File: src/rtl/mult_div_if.sv
// Control-unit handshake and HI/LO result bus for the iterative multiply/divide unit.
interface mult_div_if #(
  parameter int unsigned WIDTH = 32
);
  logic             start;
  logic             op;
  logic [WIDTH-1:0] A_in;
  logic [WIDTH-1:0] B_in;
  logic [WIDTH-1:0] HI_out;
  logic [WIDTH-1:0] LO_out;
  logic             busy;
  logic             done;
  logic             div_zero;

  modport master (
    output start, op, A_in, B_in,
    input  HI_out, LO_out, busy, done, div_zero
  );

  modport slave (
    input  start, op, A_in, B_in,
    output HI_out, LO_out, busy, done, div_zero
  );
endinterface

File: src/rtl/mult_div_unit.sv
// Iterative signed multiply (radix-2 Booth) / divide (restoring) unit, one bit per cycle,
// writing HI/LO on completion with a one-cycle done pulse.
module mult_div_unit #(
  parameter int unsigned WIDTH = 32
) (
  input  logic       clk,
  input  logic       reset,
  mult_div_if.slave  bus
);
  localparam int unsigned CntW = $clog2(WIDTH) + 1;

  typedef enum logic [1:0] {StIdle, StMult, StDiv, StFin} state_e;

  state_e            r_state;
  state_e            w_state_next;
  logic [CntW-1:0]   r_cnt;
  logic [WIDTH-1:0]  r_hi;
  logic [WIDTH-1:0]  r_lo;
  logic              r_q1;
  logic [WIDTH-1:0]  r_mcand;
  logic              r_neg_q;
  logic              r_neg_r;
  logic              r_dz;
  logic [WIDTH-1:0]  r_hi_out;
  logic [WIDTH-1:0]  r_lo_out;

  logic              w_accept;
  logic              w_b_zero;
  logic              w_last;
  logic [WIDTH-1:0]  w_mag_a;
  logic [WIDTH-1:0]  w_mag_b;
  logic [WIDTH:0]    w_ext_hi;
  logic [WIDTH:0]    w_ext_m;
  logic [WIDTH:0]    w_booth_sum;
  logic [WIDTH-1:0]  w_mul_hi;
  logic [WIDTH-1:0]  w_mul_lo;
  logic [WIDTH:0]    w_rem_shift;
  logic [WIDTH:0]    w_diff;
  logic              w_div_ok;
  logic [WIDTH-1:0]  w_div_hi;
  logic [WIDTH-1:0]  w_div_lo;

  assign w_accept = bus.start && ((r_state == StIdle) || (r_state == StFin));
  assign w_b_zero = (bus.B_in == '0);
  assign w_last   = (r_cnt == CntW'(WIDTH - 1));
  assign w_mag_a  = bus.A_in[WIDTH-1] ? -bus.A_in : bus.A_in;
  assign w_mag_b  = bus.B_in[WIDTH-1] ? -bus.B_in : bus.B_in;

  // Booth step: add/sub on a sign-extended upper half so -2^(W-1) multiplicands cannot overflow.
  assign w_ext_hi = {r_hi[WIDTH-1], r_hi};
  assign w_ext_m  = {r_mcand[WIDTH-1], r_mcand};

  always_comb begin
    w_booth_sum = w_ext_hi;
    case ({r_lo[0], r_q1})
      2'b01:   w_booth_sum = w_ext_hi + w_ext_m;
      2'b10:   w_booth_sum = w_ext_hi - w_ext_m;
      default: w_booth_sum = w_ext_hi;
    endcase
  end

  assign w_mul_hi = w_booth_sum[WIDTH:1];
  assign w_mul_lo = {w_booth_sum[0], r_lo[WIDTH-1:1]};

  // Restoring divide step: r_hi is the partial remainder, r_lo shifts dividend out / quotient in.
  assign w_rem_shift = {r_hi, r_lo[WIDTH-1]};
  assign w_diff      = w_rem_shift - {1'b0, r_mcand};
  assign w_div_ok    = ~w_diff[WIDTH];
  assign w_div_hi    = w_div_ok ? w_diff[WIDTH-1:0] : w_rem_shift[WIDTH-1:0];
  assign w_div_lo    = {r_lo[WIDTH-2:0], w_div_ok};

  always_ff @(posedge clk) begin
    if (reset) begin
      r_state <= StIdle;
    end else begin
      r_state <= w_state_next;
    end
  end

  always_comb begin
    w_state_next = r_state;
    unique case (r_state)
      StIdle, StFin: begin
        if (bus.start) begin
          if (!bus.op)       w_state_next = StMult;
          else if (w_b_zero) w_state_next = StFin;
          else               w_state_next = StDiv;
        end else begin
          w_state_next = StIdle;
        end
      end
      StMult:  if (w_last) w_state_next = StFin;
      StDiv:   if (w_last) w_state_next = StFin;
      default: w_state_next = StIdle;
    endcase
  end

  always_ff @(posedge clk) begin
    if (reset) begin
      r_cnt    <= '0;
      r_hi     <= '0;
      r_lo     <= '0;
      r_q1     <= 1'b0;
      r_mcand  <= '0;
      r_neg_q  <= 1'b0;
      r_neg_r  <= 1'b0;
      r_dz     <= 1'b0;
      r_hi_out <= '0;
      r_lo_out <= '0;
    end else if (w_accept) begin
      r_cnt <= '0;
      r_hi  <= '0;
      r_q1  <= 1'b0;
      r_dz  <= bus.op && w_b_zero;
      if (!bus.op) begin
        r_lo    <= bus.B_in;
        r_mcand <= bus.A_in;
      end else begin
        r_lo    <= w_mag_a;
        r_mcand <= w_mag_b;
        r_neg_q <= bus.A_in[WIDTH-1] ^ bus.B_in[WIDTH-1];
        r_neg_r <= bus.A_in[WIDTH-1];
      end
    end else if (r_state == StMult) begin
      r_hi  <= w_mul_hi;
      r_lo  <= w_mul_lo;
      r_q1  <= r_lo[0];
      r_cnt <= r_cnt + CntW'(1);
      if (w_last) begin
        r_hi_out <= w_mul_hi;
        r_lo_out <= w_mul_lo;
      end
    end else if (r_state == StDiv) begin
      r_hi  <= w_div_hi;
      r_lo  <= w_div_lo;
      r_cnt <= r_cnt + CntW'(1);
      if (w_last) begin
        r_hi_out <= r_neg_r ? -w_div_hi : w_div_hi;
        r_lo_out <= r_neg_q ? -w_div_lo : w_div_lo;
      end
    end
  end

  // Status outputs decode only the state register, so nothing is combinational from inputs.
  assign bus.HI_out   = r_hi_out;
  assign bus.LO_out   = r_lo_out;
  assign bus.busy     = (r_state == StMult) || (r_state == StDiv);
  assign bus.done     = (r_state == StFin);
  assign bus.div_zero = (r_state == StFin) && r_dz;
endmodule

File: src/flat_wrapper.sv
// flat-port wrapper written by rule: the top's interface ports become plain ports
module mult_div_unit_flat 
#(
  parameter int unsigned WIDTH = 32
)
  (clk, reset, bus_start, bus_op, bus_A_in, bus_B_in, bus_HI_out, bus_LO_out, bus_busy, bus_done, bus_div_zero);
  mult_div_if #(.WIDTH(WIDTH)) bus_i ();
  input  logic clk;
  input  logic reset;
  input wire logic [$bits(bus_i.start)-1:0] bus_start;
  input wire logic [$bits(bus_i.op)-1:0] bus_op;
  input wire logic [$bits(bus_i.A_in)-1:0] bus_A_in;
  input wire logic [$bits(bus_i.B_in)-1:0] bus_B_in;
  output wire logic [$bits(bus_i.HI_out)-1:0] bus_HI_out;
  output wire logic [$bits(bus_i.LO_out)-1:0] bus_LO_out;
  output wire logic [$bits(bus_i.busy)-1:0] bus_busy;
  output wire logic [$bits(bus_i.done)-1:0] bus_done;
  output wire logic [$bits(bus_i.div_zero)-1:0] bus_div_zero;
  assign bus_i.start = bus_start;
  assign bus_i.op = bus_op;
  assign bus_i.A_in = bus_A_in;
  assign bus_i.B_in = bus_B_in;
  assign bus_HI_out = bus_i.HI_out;
  assign bus_LO_out = bus_i.LO_out;
  assign bus_busy = bus_i.busy;
  assign bus_done = bus_i.done;
  assign bus_div_zero = bus_i.div_zero;
  mult_div_unit #(.WIDTH(WIDTH)) u_core (.clk(clk), .reset(reset), .bus(bus_i));
endmodule
File: config.mk
export PLATFORM = asap7
export DESIGN_NAME = mult_div_unit_flat
export DESIGN_NICKNAME = d
export VERILOG_FILES = /design/src/rtl/mult_div_if.sv /design/src/rtl/mult_div_unit.sv /design/src/flat_wrapper.sv
export SDC_FILE = /design/constraint.sdc
export NUM_CORES = 1
export LEC_CHECK = 0
export ABC_AREA = 1
export BUFFER_PORTS_ARGS = -buffer_cell BUFx2_ASAP7_75t_R
export CAP_MARGIN = 20
export CORE_MARGIN = 0.75
export CORE_UTILIZATION = 40
export CORNER = WC
export DETAILED_ROUTE_END_ITERATION = 16
export GPL_TIMING_DRIVEN = 0
export PLACE_DENSITY = 0.63
export SETUP_SLACK_MARGIN = 30.0
export SYNTH_ARGS = -nofsm -noshare
export SYNTH_HDL_FRONTEND = slang
export SYNTH_SLANG_ARGS = --single-unit
File: constraint.sdc
# times in ps, capacitances in fF
create_clock -name clk -period 1095 [get_ports clk]
set_input_delay 219 -clock clk [delete_from_list [all_inputs] [get_ports clk]]
set_output_delay 219 -clock clk [all_outputs]
set_load 2 [all_outputs]
After elaboration in Yosys (flattened, before gate mapping)
Cells that the tools add are included.

word-level totals
  flip-flop bits (word level) = 172
  output and inout bits = 67
  bits of input ports = 68
  logic and storage cells = 71

operators by class
  bitwise gates (word level) = 3
  multiplexer cells = 28
  $add $sub $neg = 8
  reduce and logical (&&, ||, !) cells = 14
  equality and inequality tests = 7

operators with widths
  cell                 count
  $mux 32              20
  $neg 32->32          4
  $pmux 33 s2          1
  $add 32x32->33       1
  $sub 32x32->33       1
  $sub 33x32->33       1
  $logic_not 32->1     1
  $mux 6               2
  $add 6x1->6 const B  1
  $eq 2x2->1 const B   3
  $eq 6x5->1 const B   1
  $mux 2               3
  $reduce_or 2->1      3
  $eq 2x1->1 const B   2
  $pmux 2 s2           1
  $logic_and 1x1->1    3
  $reduce_and 3->1     1
  $reduce_bool 3->1    1
  $logic_not 2->1      1
  $logic_or 1x1->1     2
  $ne 2x1->1 const B   1
  $not 1->1            2
  $reduce_and 2->1     1
  $reduce_bool 2->1    1
  2 further kinds      2

Logic depth before layout (Yosys ltp)
Gate-level depths: netlist of run 1.

  depth after elaboration = 7
  gate-level depth with buffers = 25
  mapped depth without buffers = 23

Least setup slack after synthesis of run 1
OpenSTA, ideal clock, no wires.

  path type = register to register
  start = register u_core.r_mcand[0]
  end = register u_core.r_hi_out[17] (netlist: u_core.bus.HI_out[17])
  data required time = 1065.0 ps
  cell stages (with the launch flop) = 25
  path buffers = 2
  path slack = 221.1 ps
  library setup time = 30.0 ps
  arrival time = 843.9 ps
  period minus slack after synthesis = 873.9 ps
  path through = DFFHQNx1 > BUFx2 > INVx1 > NAND2x1 > INVx1 > FAx1 > NAND2x1 > AOI21x1 > NAND2x1 > AOI21x1 > OAI21x1 > NAND2x1 > NAND2x2 > NAND2x2 > BUFx6f > NAND2x1 > NAND2x2 > NOR2x2 > NAND2x1 > NOR2x1 > AOI21x1 > NOR2x1 > AOI21x1 > OAI21x1 > AOI21x1

between the ends
  longest elaborated chain between the ends = 7
  elaborated cells between the ends (all ways) = 11
  classes of those cells = add/sub (4); mux (7)

RTL lines
  item                      RTL line              source
  start: declaration        mult_div_unit.sv:20   logic [WIDTH-1:0] r_mcand;
  start signal: assignment  mult_div_unit.sv:117  r_mcand <= bus.A_in;
  start signal: assignment  mult_div_unit.sv:120  r_mcand <= w_mag_b;
  $sub 33x32->33            mult_div_unit.sv:67   assign w_diff = w_rem_shift - {1'b0, r_mcand};
  $mux 32                   mult_div_unit.sv:69   assign w_div_hi = w_div_ok ? w_diff[WIDTH-1:0] : w_rem_shift[WIDTH-1:0];
  $neg 32->32               mult_div_unit.sv:138  r_hi_out <= r_neg_r ? -w_div_hi : w_div_hi;
  $mux 32                   mult_div_unit.sv:138
  $mux 32                   mult_div_unit.sv:137  if (w_last) begin
  $mux 32                   mult_div_unit.sv:133  end else if (r_state == StDiv) begin
  $mux 32 *                 mult_div_unit.sv:124  end else if (r_state == StMult) begin
  end signal: assignment    mult_div_unit.sv:130  r_hi_out <= w_mul_hi;
  end signal: assignment    mult_div_unit.sv:138
  end: declaration          mult_div_unit.sv:24   logic [WIDTH-1:0] r_hi_out;

Every way passes the cells marked *; elsewhere a longest branch is shown, timed or not. The select of a mux whose other input is x is not followed.
A chain may end at the register's enable or synchronous reset.

Worst setup path after layout of run 1
  start = register u_core.r_mcand[0]
  end = register u_core.r_hi_out[31] (netlist: u_core.bus.HI_out[31])

The elaborated chain is that of the path after synthesis.

==> results.json, run 1 <==
{
  "p_leak_nw": 4230,
  "grt_overflow": 0,
  "final.min_clock_period_ps": 1025,
  "finalCritPeriodShare_pct": 93.6,
  "syn2layout_area_growth_pct": 8.41,
  "crit_path_start_kind": "flop",
  "clock_skew_ps": 13.8,
  "cts_resized": 0,
  "min_path_type": "flop to flop",
  "yosysWarningCount": 1,
  "tightest_slew_ps": 179,
  "firstDrtPassIters": 4,
  "gp_congestion": 0.648,
  "io_buffers": 133,
  "status": "finished, final reports clean",
  "cp-end-kind": "flop",
  "drc_errors": 0,
  "top_layer_used": "M6",
  "fmax_mhz": 975,
  "synthCells": 2959,
  "core_um2": 790,
  "root_buffer": "BUFx8",
  "pwr_density_cell_nw_per_um2": 2730,
  "dp_hpwl_um": 8500,
  "row_count": 104,
  "switching_share_pct": 48.7,
  "ys_seq_area_share_pct": 15.8,
  "yosysTopAreaCell": "DFFHQNx1",
  "die_h_um": 29.7,
  "finalMaxSlewViolations": 0,
  "grt_max_degree": 19,
  "numCtsBuffers": 17,
  "arrival_ps": 1118,
  "cp_slowest_cell": "DFFHQNx1",
  "finalNetCount": 3187,
  "wl_m2_um": 3700,
  "pwr-share-comb_pct": 63.6,
  "max_cap_violations": 0,
  "start_util_pct": 40.2,
  "setup_viol_count_final": 0,
  "synth_xor_area_share_pct": 7.01,
  "synth_top_flop_cell": "DFFHQNx1",
  "crit_path_frequent_cell": "AOI21x1",
  "n_antenna_cell": 0,
  "yosys-top-cells-area": "DFFHQNx1 (16%), AOI21x1 (12%), NAND2x1 (10%)",
  "die-area_um2": 880,
  "async_flop_share_pct": 0,
  "final_antenna_net_count": 0,
  "dr_wl_m4_um": 1110,
  "critPathMaxFanout": 10,
  "grt_pass1_vias": 22900,
  "vias_per_cell": 7.85,
  "dr.first_iter.drc_count": 406,
  "seqPwrFrac_pct": 18.4,
  "power.share.clock_pct": 18.0,
  "critical_path_class": "flop to flop",
  "dp.cells": 3353,
  "cts_buffer_depth": 2,
  "synth_cell_types": 43,
  "rsz0062_at_grt": "yes",
  "fin_cells": 3391,
  "p_int_w": 0.000477,
  "p_sw_w": 0.000457,
  "synth_top_area_share_pct": 15.8,
  "synth_compound_area_share_pct": 36.1,
  "clock-sinks": 172,
  "syn-num-nets": 3029,
  "grt_pass1_wl_um": 14200,
  "route.m3.wl_um": 5010,
  "wl_um": 9990,
  "ios": 135,
  "drive_gt1_share_pct": 25.5,
  "finalHoldViolCount": 0,
  "path_clk_slew_ps": 24,
  "cts_tree": "done",
  "cts-htree-levels": 4,
  "worst_ep_required_time_ps": 1188,
  "route.vias.total": 26600,
  "synthAdderAreaFrac_pct": 0.418,
  "irDropWorstVdd_v": 0.00151,
  "relSlewSlack_pct": 44.1,
  "clock_latency_ps": 124,
  "slowest_delay_ps": 74,
  "grt.total_usage_pct": 13.4,
  "synthesis.area_um2": 317,
  "synth_comb_area_leader": "compound AO/OA/AOI/OAI gates",
  "synth.avg_cell_area_um2": 0.107,
  "tns_ps": 0,
  "die_w_um": 29.7,
  "synth_seq_cells": 172,
  "wire_per_inst_um": 2.95,
  "synth_simple_gate_area_share_pct": 30.3
}
cell type report:
class / count / area (um^2)
clock inverter: 14 / 3.41
fill: 4432 / 446
multi-input combinational: 2208 / 234
clock buffer: 18 / 5.51
timing repair buffer: 139 / 10.1
buffer: 185 / 15.2
tap: 261 / 7.61
sequential: 172 / 50.2
inverter: 394 / 17.7
cell families (layout without fill, tap and decap cells):
| kind of cell | after synthesis | in the layout |
|---|---|---|
| AOI/OAI and AO/OA | 1043 | 1043 |
| and+or+nand+nor | 1018 | 1018 |
| adders and majority gates | 9 | 9 |
| buffers and inverters | 579 | 750 |
| DFF | 172 | 172 |
| xor gates and xnor gates | 138 | 138 |
power groups by stage:
stage	sequential [W]	combinational, W	clock [W]
after detailed placement	0.000177	0.000588	0
after global placement	0.000177	0.000587	0
after floorplan	0.000174	0.000503	0
after global routing	0.000173	0.000618	0.000175
after CTS	0.000172	0.000589	0.000170
final	0.000172	0.000597	0.000169
critical path, delay by kind of cell (launching register included):
kind | cells | cell delay (ps)
AOI/OAI and AO/OA | 9 | 304
and+or+nand+nor | 8 | 255
adders and majority gates | 1 | 51
buffers and inverters | 7 | 294
DFF | 1 | 74
cell usage in the layout (no fill, tap or decap), types with 101 or more instances in the layout:
cell,synthesis,layout
BUFx2,137,276
OAI21x1,247,247
AND2x2,130,130
NOR2x1,289,289
NAND2x1,366,366
AO21x1,294,294
AOI21x1,316,316
DFFHQNx1,172,172
XOR2x2,101,101
INVx1,375,375
worst paths after layout:
| kind | slack [ps] | cells after the start | to | from |
|---|---|---|---|---|
| max | 70 | 25 | u_core.bus.HI_out[31] | u_core.r_mcand[0] |
| min reg2reg | 94 | 1 | u_core.bus.HI_out[1] | u_core.bus.HI_out[1] |
| max reg2reg | 70 | 25 | u_core.bus.HI_out[31] | u_core.r_mcand[0] |
| min | 94 | 1 | u_core.bus.HI_out[1] | u_core.bus.HI_out[1] |
synthesized netlist by cell type, types with 12 or more instances:
| cell type | number |
|---|---|
| INVx1 | 375 |
| NAND2x1 | 366 |
| AOI21x1 | 316 |
| AO21x1 | 294 |
| NOR2x1 | 289 |
| OAI21x1 | 247 |
| DFFHQNx1 | 172 |
| BUFx2 | 137 |
| AND2x2 | 130 |
| XOR2x2 | 101 |
| OA21x2 | 100 |
| AND3x1 | 76 |
| NAND3x1 | 42 |
| OR3x1 | 34 |
| XNOR2x2 | 29 |
| BUFx3 | 25 |
| AOI221x1 | 23 |
| AO32x1 | 21 |
| NAND2x2 | 19 |
| AOI22x1 | 17 |
| NOR3x1 | 15 |
| OA211x2 | 12 |
flip-flops by register name (all words and copies together) (netlist names):
register	count
u_core.r_state	2
u_core.r_neg_r	1
u_core.r_neg_q	1
u_core.r_q1	1
u_core.r_hi	32
u_core.bus.HI_out	32
u_core.r_cnt	6
u_core.r_mcand	32
u_core.r_dz	1
u_core.bus.LO_out	32
u_core.r_lo	32
per-layer routing:
metal  vias up  global-route usage (%)
M7           -                       0
M3        1676                    28.3
M4         147                    3.12
M5          10                    1.81
M6           0                   0.286
M2       14800                    31.0
M1       10000                       -
what timing repair did:
action,in CTS,in global routing
setup buffers,0,6
hold buffers,0,0
endpoints found under the setup margin,0,1
stage by stage:
step / hold WS, ps / area [um^2] / util [%] / setup slack (ps) / total power [W]
2_1_floorplan: 82.5 / 317 / - / 221 / 0.000677
3_3_place_gp: 89.8 / 334 / 42.3 / 85.0 / 0.000763
3_5_place_dp: 91.3 / 334 / 42.3 / 78.8 / 0.000765
4_1_cts: 92.6 / 343 / 43.5 / 73.3 / 0.000932
5_1_grt: 95.8 / 344 / 43.5 / 29.5 / 0.000966
6_report: 93.8 / 344 / 43.5 / 69.7 / 0.000938
(Power assumes the default switching activity.)
==> inputs of run 2 (changes only) <==
Settings changed: CORE_UTILIZATION 40 to 45, PLACE_DENSITY 0.63 to 0.69.
==> run 2 against run 1 <==
Effect of this change:
- final cell count decreased by 0.65%
- utilization is 5.2 points higher
- clock power about the same
- wire length down 1.0%
- global-route usage rose by 1.5 points
- largest cell class unchanged
- via count is 1.5% higher
- critical path depth is 3 lower
- maximum frequency is 0.93% higher
==> results.json, run 2 (synthesized netlist as in run 1, its figures left out) <==
{
  "irDropWorstVdd_v": 0.00139,
  "setup.worst_path.end": "u_core.bus.LO_out[28]",
  "final_antenna_net_count": 0,
  "syn2layout_area_growth_pct": 7.78,
  "fmax_mhz": 984,
  "worst_ep_required_time_ps": 1187,
  "setup_viol_count_final": 0,
  "wire_per_inst_um": 2.94,
  "clock-sinks": 172,
  "final.min_clock_period_ps": 1016,
  "die-area_um2": 787,
  "cts_setup_buffers": 0,
  "relSlewSlack_pct": 42.0,
  "timing.rr.start": "u_core.r_mcand[0]",
  "critical_path_class": "flop to flop",
  "die_h_um": 28.0,
  "finalNetCount": 3181,
  "r2r_cells": 22,
  "die_w_um": 28.0,
  "r2r_slack_ps": 79,
  "n_antenna_cell": 0,
  "tightest_slew_ps": 186,
  "wl_um": 9890,
  "vias_per_cell": 8.02,
  "row_count": 98,
  "gp_congestion": 0.641,
  "hold_buffers": 0,
  "route.vias.total": 27000,
  "multi_input_area_um2": 234,
  "dp.cells": 3338,
  "status": "finished, final reports clean",
  "clock_skew_ps": 13.7,
  "ios": 135,
  "root_buffer": "BUFx8",
  "r2r-end": "u_core.bus.LO_out[28]",
  "grt_pass1_vias": 23100,
  "p_leak_nw": 4230,
  "worstSetupStartpoint": "u_core.r_mcand[0]",
  "start_util_pct": 45.2,
  "max_cap_violations": 0,
  "pwr_density_cell_nw_per_um2": 2750,
  "drive_gt1_share_pct": 25.3,
  "finalHoldViolCount": 0,
  "cp-end-kind": "flop",
  "drc_errors": 0,
  "cts_buffer_depth": 2,
  "fin_cells": 3369,
  "dr.first_iter.drc_count": 473,
  "arrival_ps": 1108,
  "grt_pass1_wl_um": 14100,
  "grt.total_usage_pct": 14.9,
  "io_buffers": 133,
  "tns_ps": 0,
  "dp_hpwl_um": 8380,
  "numCtsBuffers": 17,
  "rsz0062_at_grt": "no",
  "firstDrtPassIters": 4,
  "cts_resized": 0,
  "seq_area_um2": 50.2,
  "layout_common_cells": "INVx1 (375), NAND2x1 (366), AOI21x1 (316)",
  "critPathMaxFanout": 10,
  "finalMaxSlewViolations": 0,
  "path_clk_slew_ps": 20,
  "finalCritPeriodShare_pct": 92.8,
  "min_path_type": "flop to flop",
  "clock_latency_ps": 123,
  "crit_path_start_kind": "flop",
  "cts_tree": "done",
  "cts-htree-levels": 4,
  "final_common_cell": "INVx1",
  "core_um2": 702,
  "grt_max_degree": 17,
  "fillers": 4105,
  "grt_overflow": 0
}
-- run 2: cell types whose count changed in the layout (fill, tap and decap cells not counted), sizes merged --
cell,before,now
INV,399,400
BUF,342,341
CKINVDC,9,2
-- run 2: metal layers --
metal / vias up / wire length, um / track usage, %
M1: 9999 / - / -
M2: 14800 / 3570 / 34.3
M6: 0 / 13 / 0
M4: 223 / 1240 / 4.38
M3: 2002 / 4820 / 30.4
M7: - / 0 / 0
M5: 8 / 247 / 2.83
-- run 2: through the flow --
stage	setup WS [ps]	hold WS [ps]	area [um^2]	power, W	util, %
2_1_floorplan	221	82.5	317	0.000677	-
3_3_place_gp	99.5	98.4	334	0.000761	47.6
3_5_place_dp	97.1	99.1	334	0.000764	47.6
4_1_cts	90.0	99.6	342	0.000933	48.7
5_1_grt	36.2	103	342	0.000967	48.7
6_report	79.1	98.0	342	0.000941	48.7
-- run 2: final cells by class --
cell class | count | area share [%]
Tap cell | 246 | 2.10
Buffer | 185 | 4.44
Timing Repair Buffer | 133 | 2.84
Sequential cell | 172 | 14.7
Clock inverter | 8 | 0.380
Inverter | 394 | 5.17
Clock buffer | 23 | 1.91
Multi-Input combinational cell | 2208 | 68.5
-- run 2: report_power, final --
part	switching [W]	internal, W
Combinational	0.000370	0.000223
Clock	0.0000682	0.000104
Sequential	0.0000113	0.000160
-- run 2: worst min path at each step --
| stage | slack (ps) | from | cells after the start | endpoint |
|---|---|---|---|---|
| after CTS | 100 | u_core.bus.HI_out[26] | 2 | u_core.bus.HI_out[26] |
| after global placement | 98 | u_core.bus.HI_out[25] | 2 | u_core.bus.HI_out[25] |
| after floorplan | 82 | u_core.bus.HI_out[3] | 1 | u_core.bus.HI_out[3] |
| after global routing | 103 | u_core.bus.LO_out[12] | 2 | u_core.bus.LO_out[12] |
| final | 98 | u_core.bus.HI_out[26] | 2 | u_core.bus.HI_out[26] |
| after detailed placement | 99 | u_core.bus.LO_out[12] | 2 | u_core.bus.LO_out[12] |
-- run 2: worst max-delay path, cell delays in order (launching register included) --
cell	delay, ps
DFFHQNx1	72
BUFx2	53
INVx1	42
NAND2x1	35
INVx1	27
FAx1	52
NAND2x1	27
AOI21x1	39
NAND2x1	23
AOI21x1	34
OAI21x1	54
NAND3x2	82
NAND2x2	63
AND3x2	53
NAND2x2	30
NOR2x2	42
NAND2x1	45
OAI21x1	47
NAND2x1	55
INVx2	27
NAND3x1	25
NAND2x1	25
AOI21x1	21
==> inputs of run 3 (changes only) <==
Settings changed: BUFFER_PORTS_ARGS -buffer_cell BUFx2_ASAP7_75t_R to not set, DONT_BUFFER_PORTS set to 1, PLACE_DENSITY 0.69 to 0.67.
==> run 3 against run 2 <==
Effect of this change:
- global-route usage shrank 0.28 points
- sequential share of layout area up 0.35 points
- critical endpoint is now u_core.bus.HI_out[31]
- first-iteration DRC count rose by 2.1%
- register-to-register slack better by 13 ps
- utilization down 1.1 points
- highest routed layer unchanged
- wire length decreased by 1.4%
- via count decreased by 1.9%
- maximum frequency up 1.3%
- worst hold slack worse by 13 ps
==> results.json, run 3 (synthesized netlist as in run 1, its figures left out) <==
{
  "numCtsBuffers": 17,
  "pwr_density_cell_nw_per_um2": 2820,
  "finalNetCount": 3048,
  "tns_ps": 0,
  "setup.worst_path.end": "u_core.bus.HI_out[31]",
  "min_path_type": "flop to flop",
  "dr.first_iter.drc_count": 483,
  "cts_resized": 0,
  "final.min_clock_period_ps": 1003,
  "grt.total_usage_pct": 14.6,
  "ios": 135,
  "max_cap_violations": 0,
  "crit_path_frequent_cell": "AOI21x1",
  "path_clk_slew_ps": 22,
  "grt_pass1_wl_um": 14000,
  "hold_buffers": 0,
  "crit_path_start_kind": "flop",
  "critPathMaxFanout": 10,
  "seqPwrFrac_pct": 18.3,
  "clock-sinks": 172,
  "r2r_slack_ps": 92,
  "final_antenna_net_count": 0,
  "rsz0062_at_grt": "no",
  "wire_per_inst_um": 3.01,
  "start_util_pct": 45.2,
  "gp_congestion": 0.658,
  "final_common_cell": "INVx1",
  "r2r-end": "u_core.bus.HI_out[31]",
  "switching_share_pct": 48.4,
  "pwr-share-comb_pct": 62.8,
  "layout_common_cells": "INVx1 (375), NAND2x1 (366), AOI21x1 (316)",
  "cts-htree-levels": 4,
  "syn2layout_area_growth_pct": 5.24,
  "cts_buffer_depth": 2,
  "fmax_mhz": 997,
  "finalHoldViolCount": 0,
  "drive_gt1_share_pct": 22.0,
  "p_sw_w": 0.000456,
  "status": "finished, final reports clean",
  "finalCritPeriodShare_pct": 91.6,
  "clock_skew_ps": 14.6,
  "dp_hpwl_um": 8290,
  "die-area_um2": 787,
  "root_buffer": "BUFx8",
  "cts_tree": "done",
  "finalMaxSlewViolations": 0,
  "irDropWorstVdd_v": 0.00146,
  "grt_max_degree": 20,
  "die_h_um": 28.0,
  "relSlewSlack_pct": 45.0,
  "fillers": 3721,
  "tightest_slew_ps": 176,
  "setup_viol_count_final": 0,
  "die_w_um": 28.0,
  "fin_util_pct": 47.6,
  "slowest_delay_ps": 74,
  "timing.rr.start": "u_core.r_mcand[0]",
  "power.share.clock_pct": 18.9,
  "vias_per_cell": 8.18,
  "cp_slowest_cell": "DFFHQNx1",
  "row_count": 98,
  "grt_pass1_vias": 23500,
  "worstSetupStartpoint": "u_core.r_mcand[0]",
  "worstHoldPathCells": 1,
  "p_int_w": 0.000481,
  "n_antenna_cell": 0,
  "cts_setup_buffers": 0,
  "arrival_ps": 1097,
  "grt_overflow": 0,
  "core_um2": 702,
  "wl_um": 9750,
  "min_from": "u_core.bus.HI_out[3]",
  "cp-end-kind": "flop",
  "clock_latency_ps": 125,
  "worst_ep_required_time_ps": 1189,
  "drc_errors": 0,
  "firstDrtPassIters": 5,
  "io_buffers": 0,
  "critical_path_class": "flop to flop",
  "p_leak_nw": 4020,
  "r2r_cells": 25,
  "route.vias.total": 26500
}
-- run 3: cell type report --
| type | instances | area (um^2) | share of cell area (%) |
|---|---|---|---|
| plain buffers | 185 | 15.2 | 4.55 |
| flip-flops and latches | 172 | 50.2 | 15.0 |
| clock buffers | 19 | 5.95 | 1.78 |
| inverters | 394 | 17.7 | 5.29 |
| clock inverters | 13 | 3.51 | 1.05 |
| multi-input cells | 2208 | 234 | 70.2 |
| well taps | 246 | 7.17 | 2.15 |
-- run 3: worst min-delay path by stage --
stage                      endpoint  slack, ps
2_1_floorplan  u_core.bus.HI_out[3]         82
3_3_place_gp   u_core.bus.HI_out[3]         87
3_5_place_dp   u_core.bus.HI_out[3]         86
4_1_cts        u_core.bus.HI_out[3]         87
5_1_grt        u_core.bus.HI_out[3]         92
6_report       u_core.bus.HI_out[3]         85
-- run 3: critical path: cells and delay by family, from the launching register on --
kind                     cells  cell delay [ps]
AO/OA/AOI/OAI                9              300
buffers and inverters        7              297
AND/OR/NAND/NOR              8              245
flip-flops                   1               74
adder cells (fa/ha/maj)      1               48
-- run 3: power groups by stage --
stage                     Sequential (W)  Clock, W  Combinational, W
after global placement          0.000176         0          0.000576
after floorplan                 0.000174         0          0.000503
after global routing            0.000172  0.000183          0.000610
after detailed placement        0.000176         0          0.000581
final                           0.000172  0.000178          0.000591
after CTS                       0.000172  0.000178          0.000583
-- run 3: through the flow --
step / setup WS (ps) / total power, W / std cells / instance area, um^2 / hold WS, ps
finish: 92.0 / 0.000941 / 3237 / 334 / 85.5
global route: 57.7 / 0.000965 / 3237 / 334 / 92.4
CTS: 104 / 0.000933 / 3237 / 334 / 87.1
detailed placement: 110 / 0.000757 / 3205 / 324 / 85.6
global placement: 119 / 0.000752 / 3205 / 324 / 86.9
floorplan: 221 / 0.000677 / 2959 / 317 / 82.5
-- run 3: metal layers --
| layer | up-vias | GRT usage [%] | wire, um |
|---|---|---|---|
| M5 | 6 | 3.55 | 324 |
| M1 | 9731 | - | - |
| M4 | 233 | 4.19 | 1260 |
| M2 | 14500 | 32.0 | 3320 |
| M3 | 2010 | 30.7 | 4850 |
| M6 | 0 | 0 | 1 |
| M7 | - | 0 | 0 |
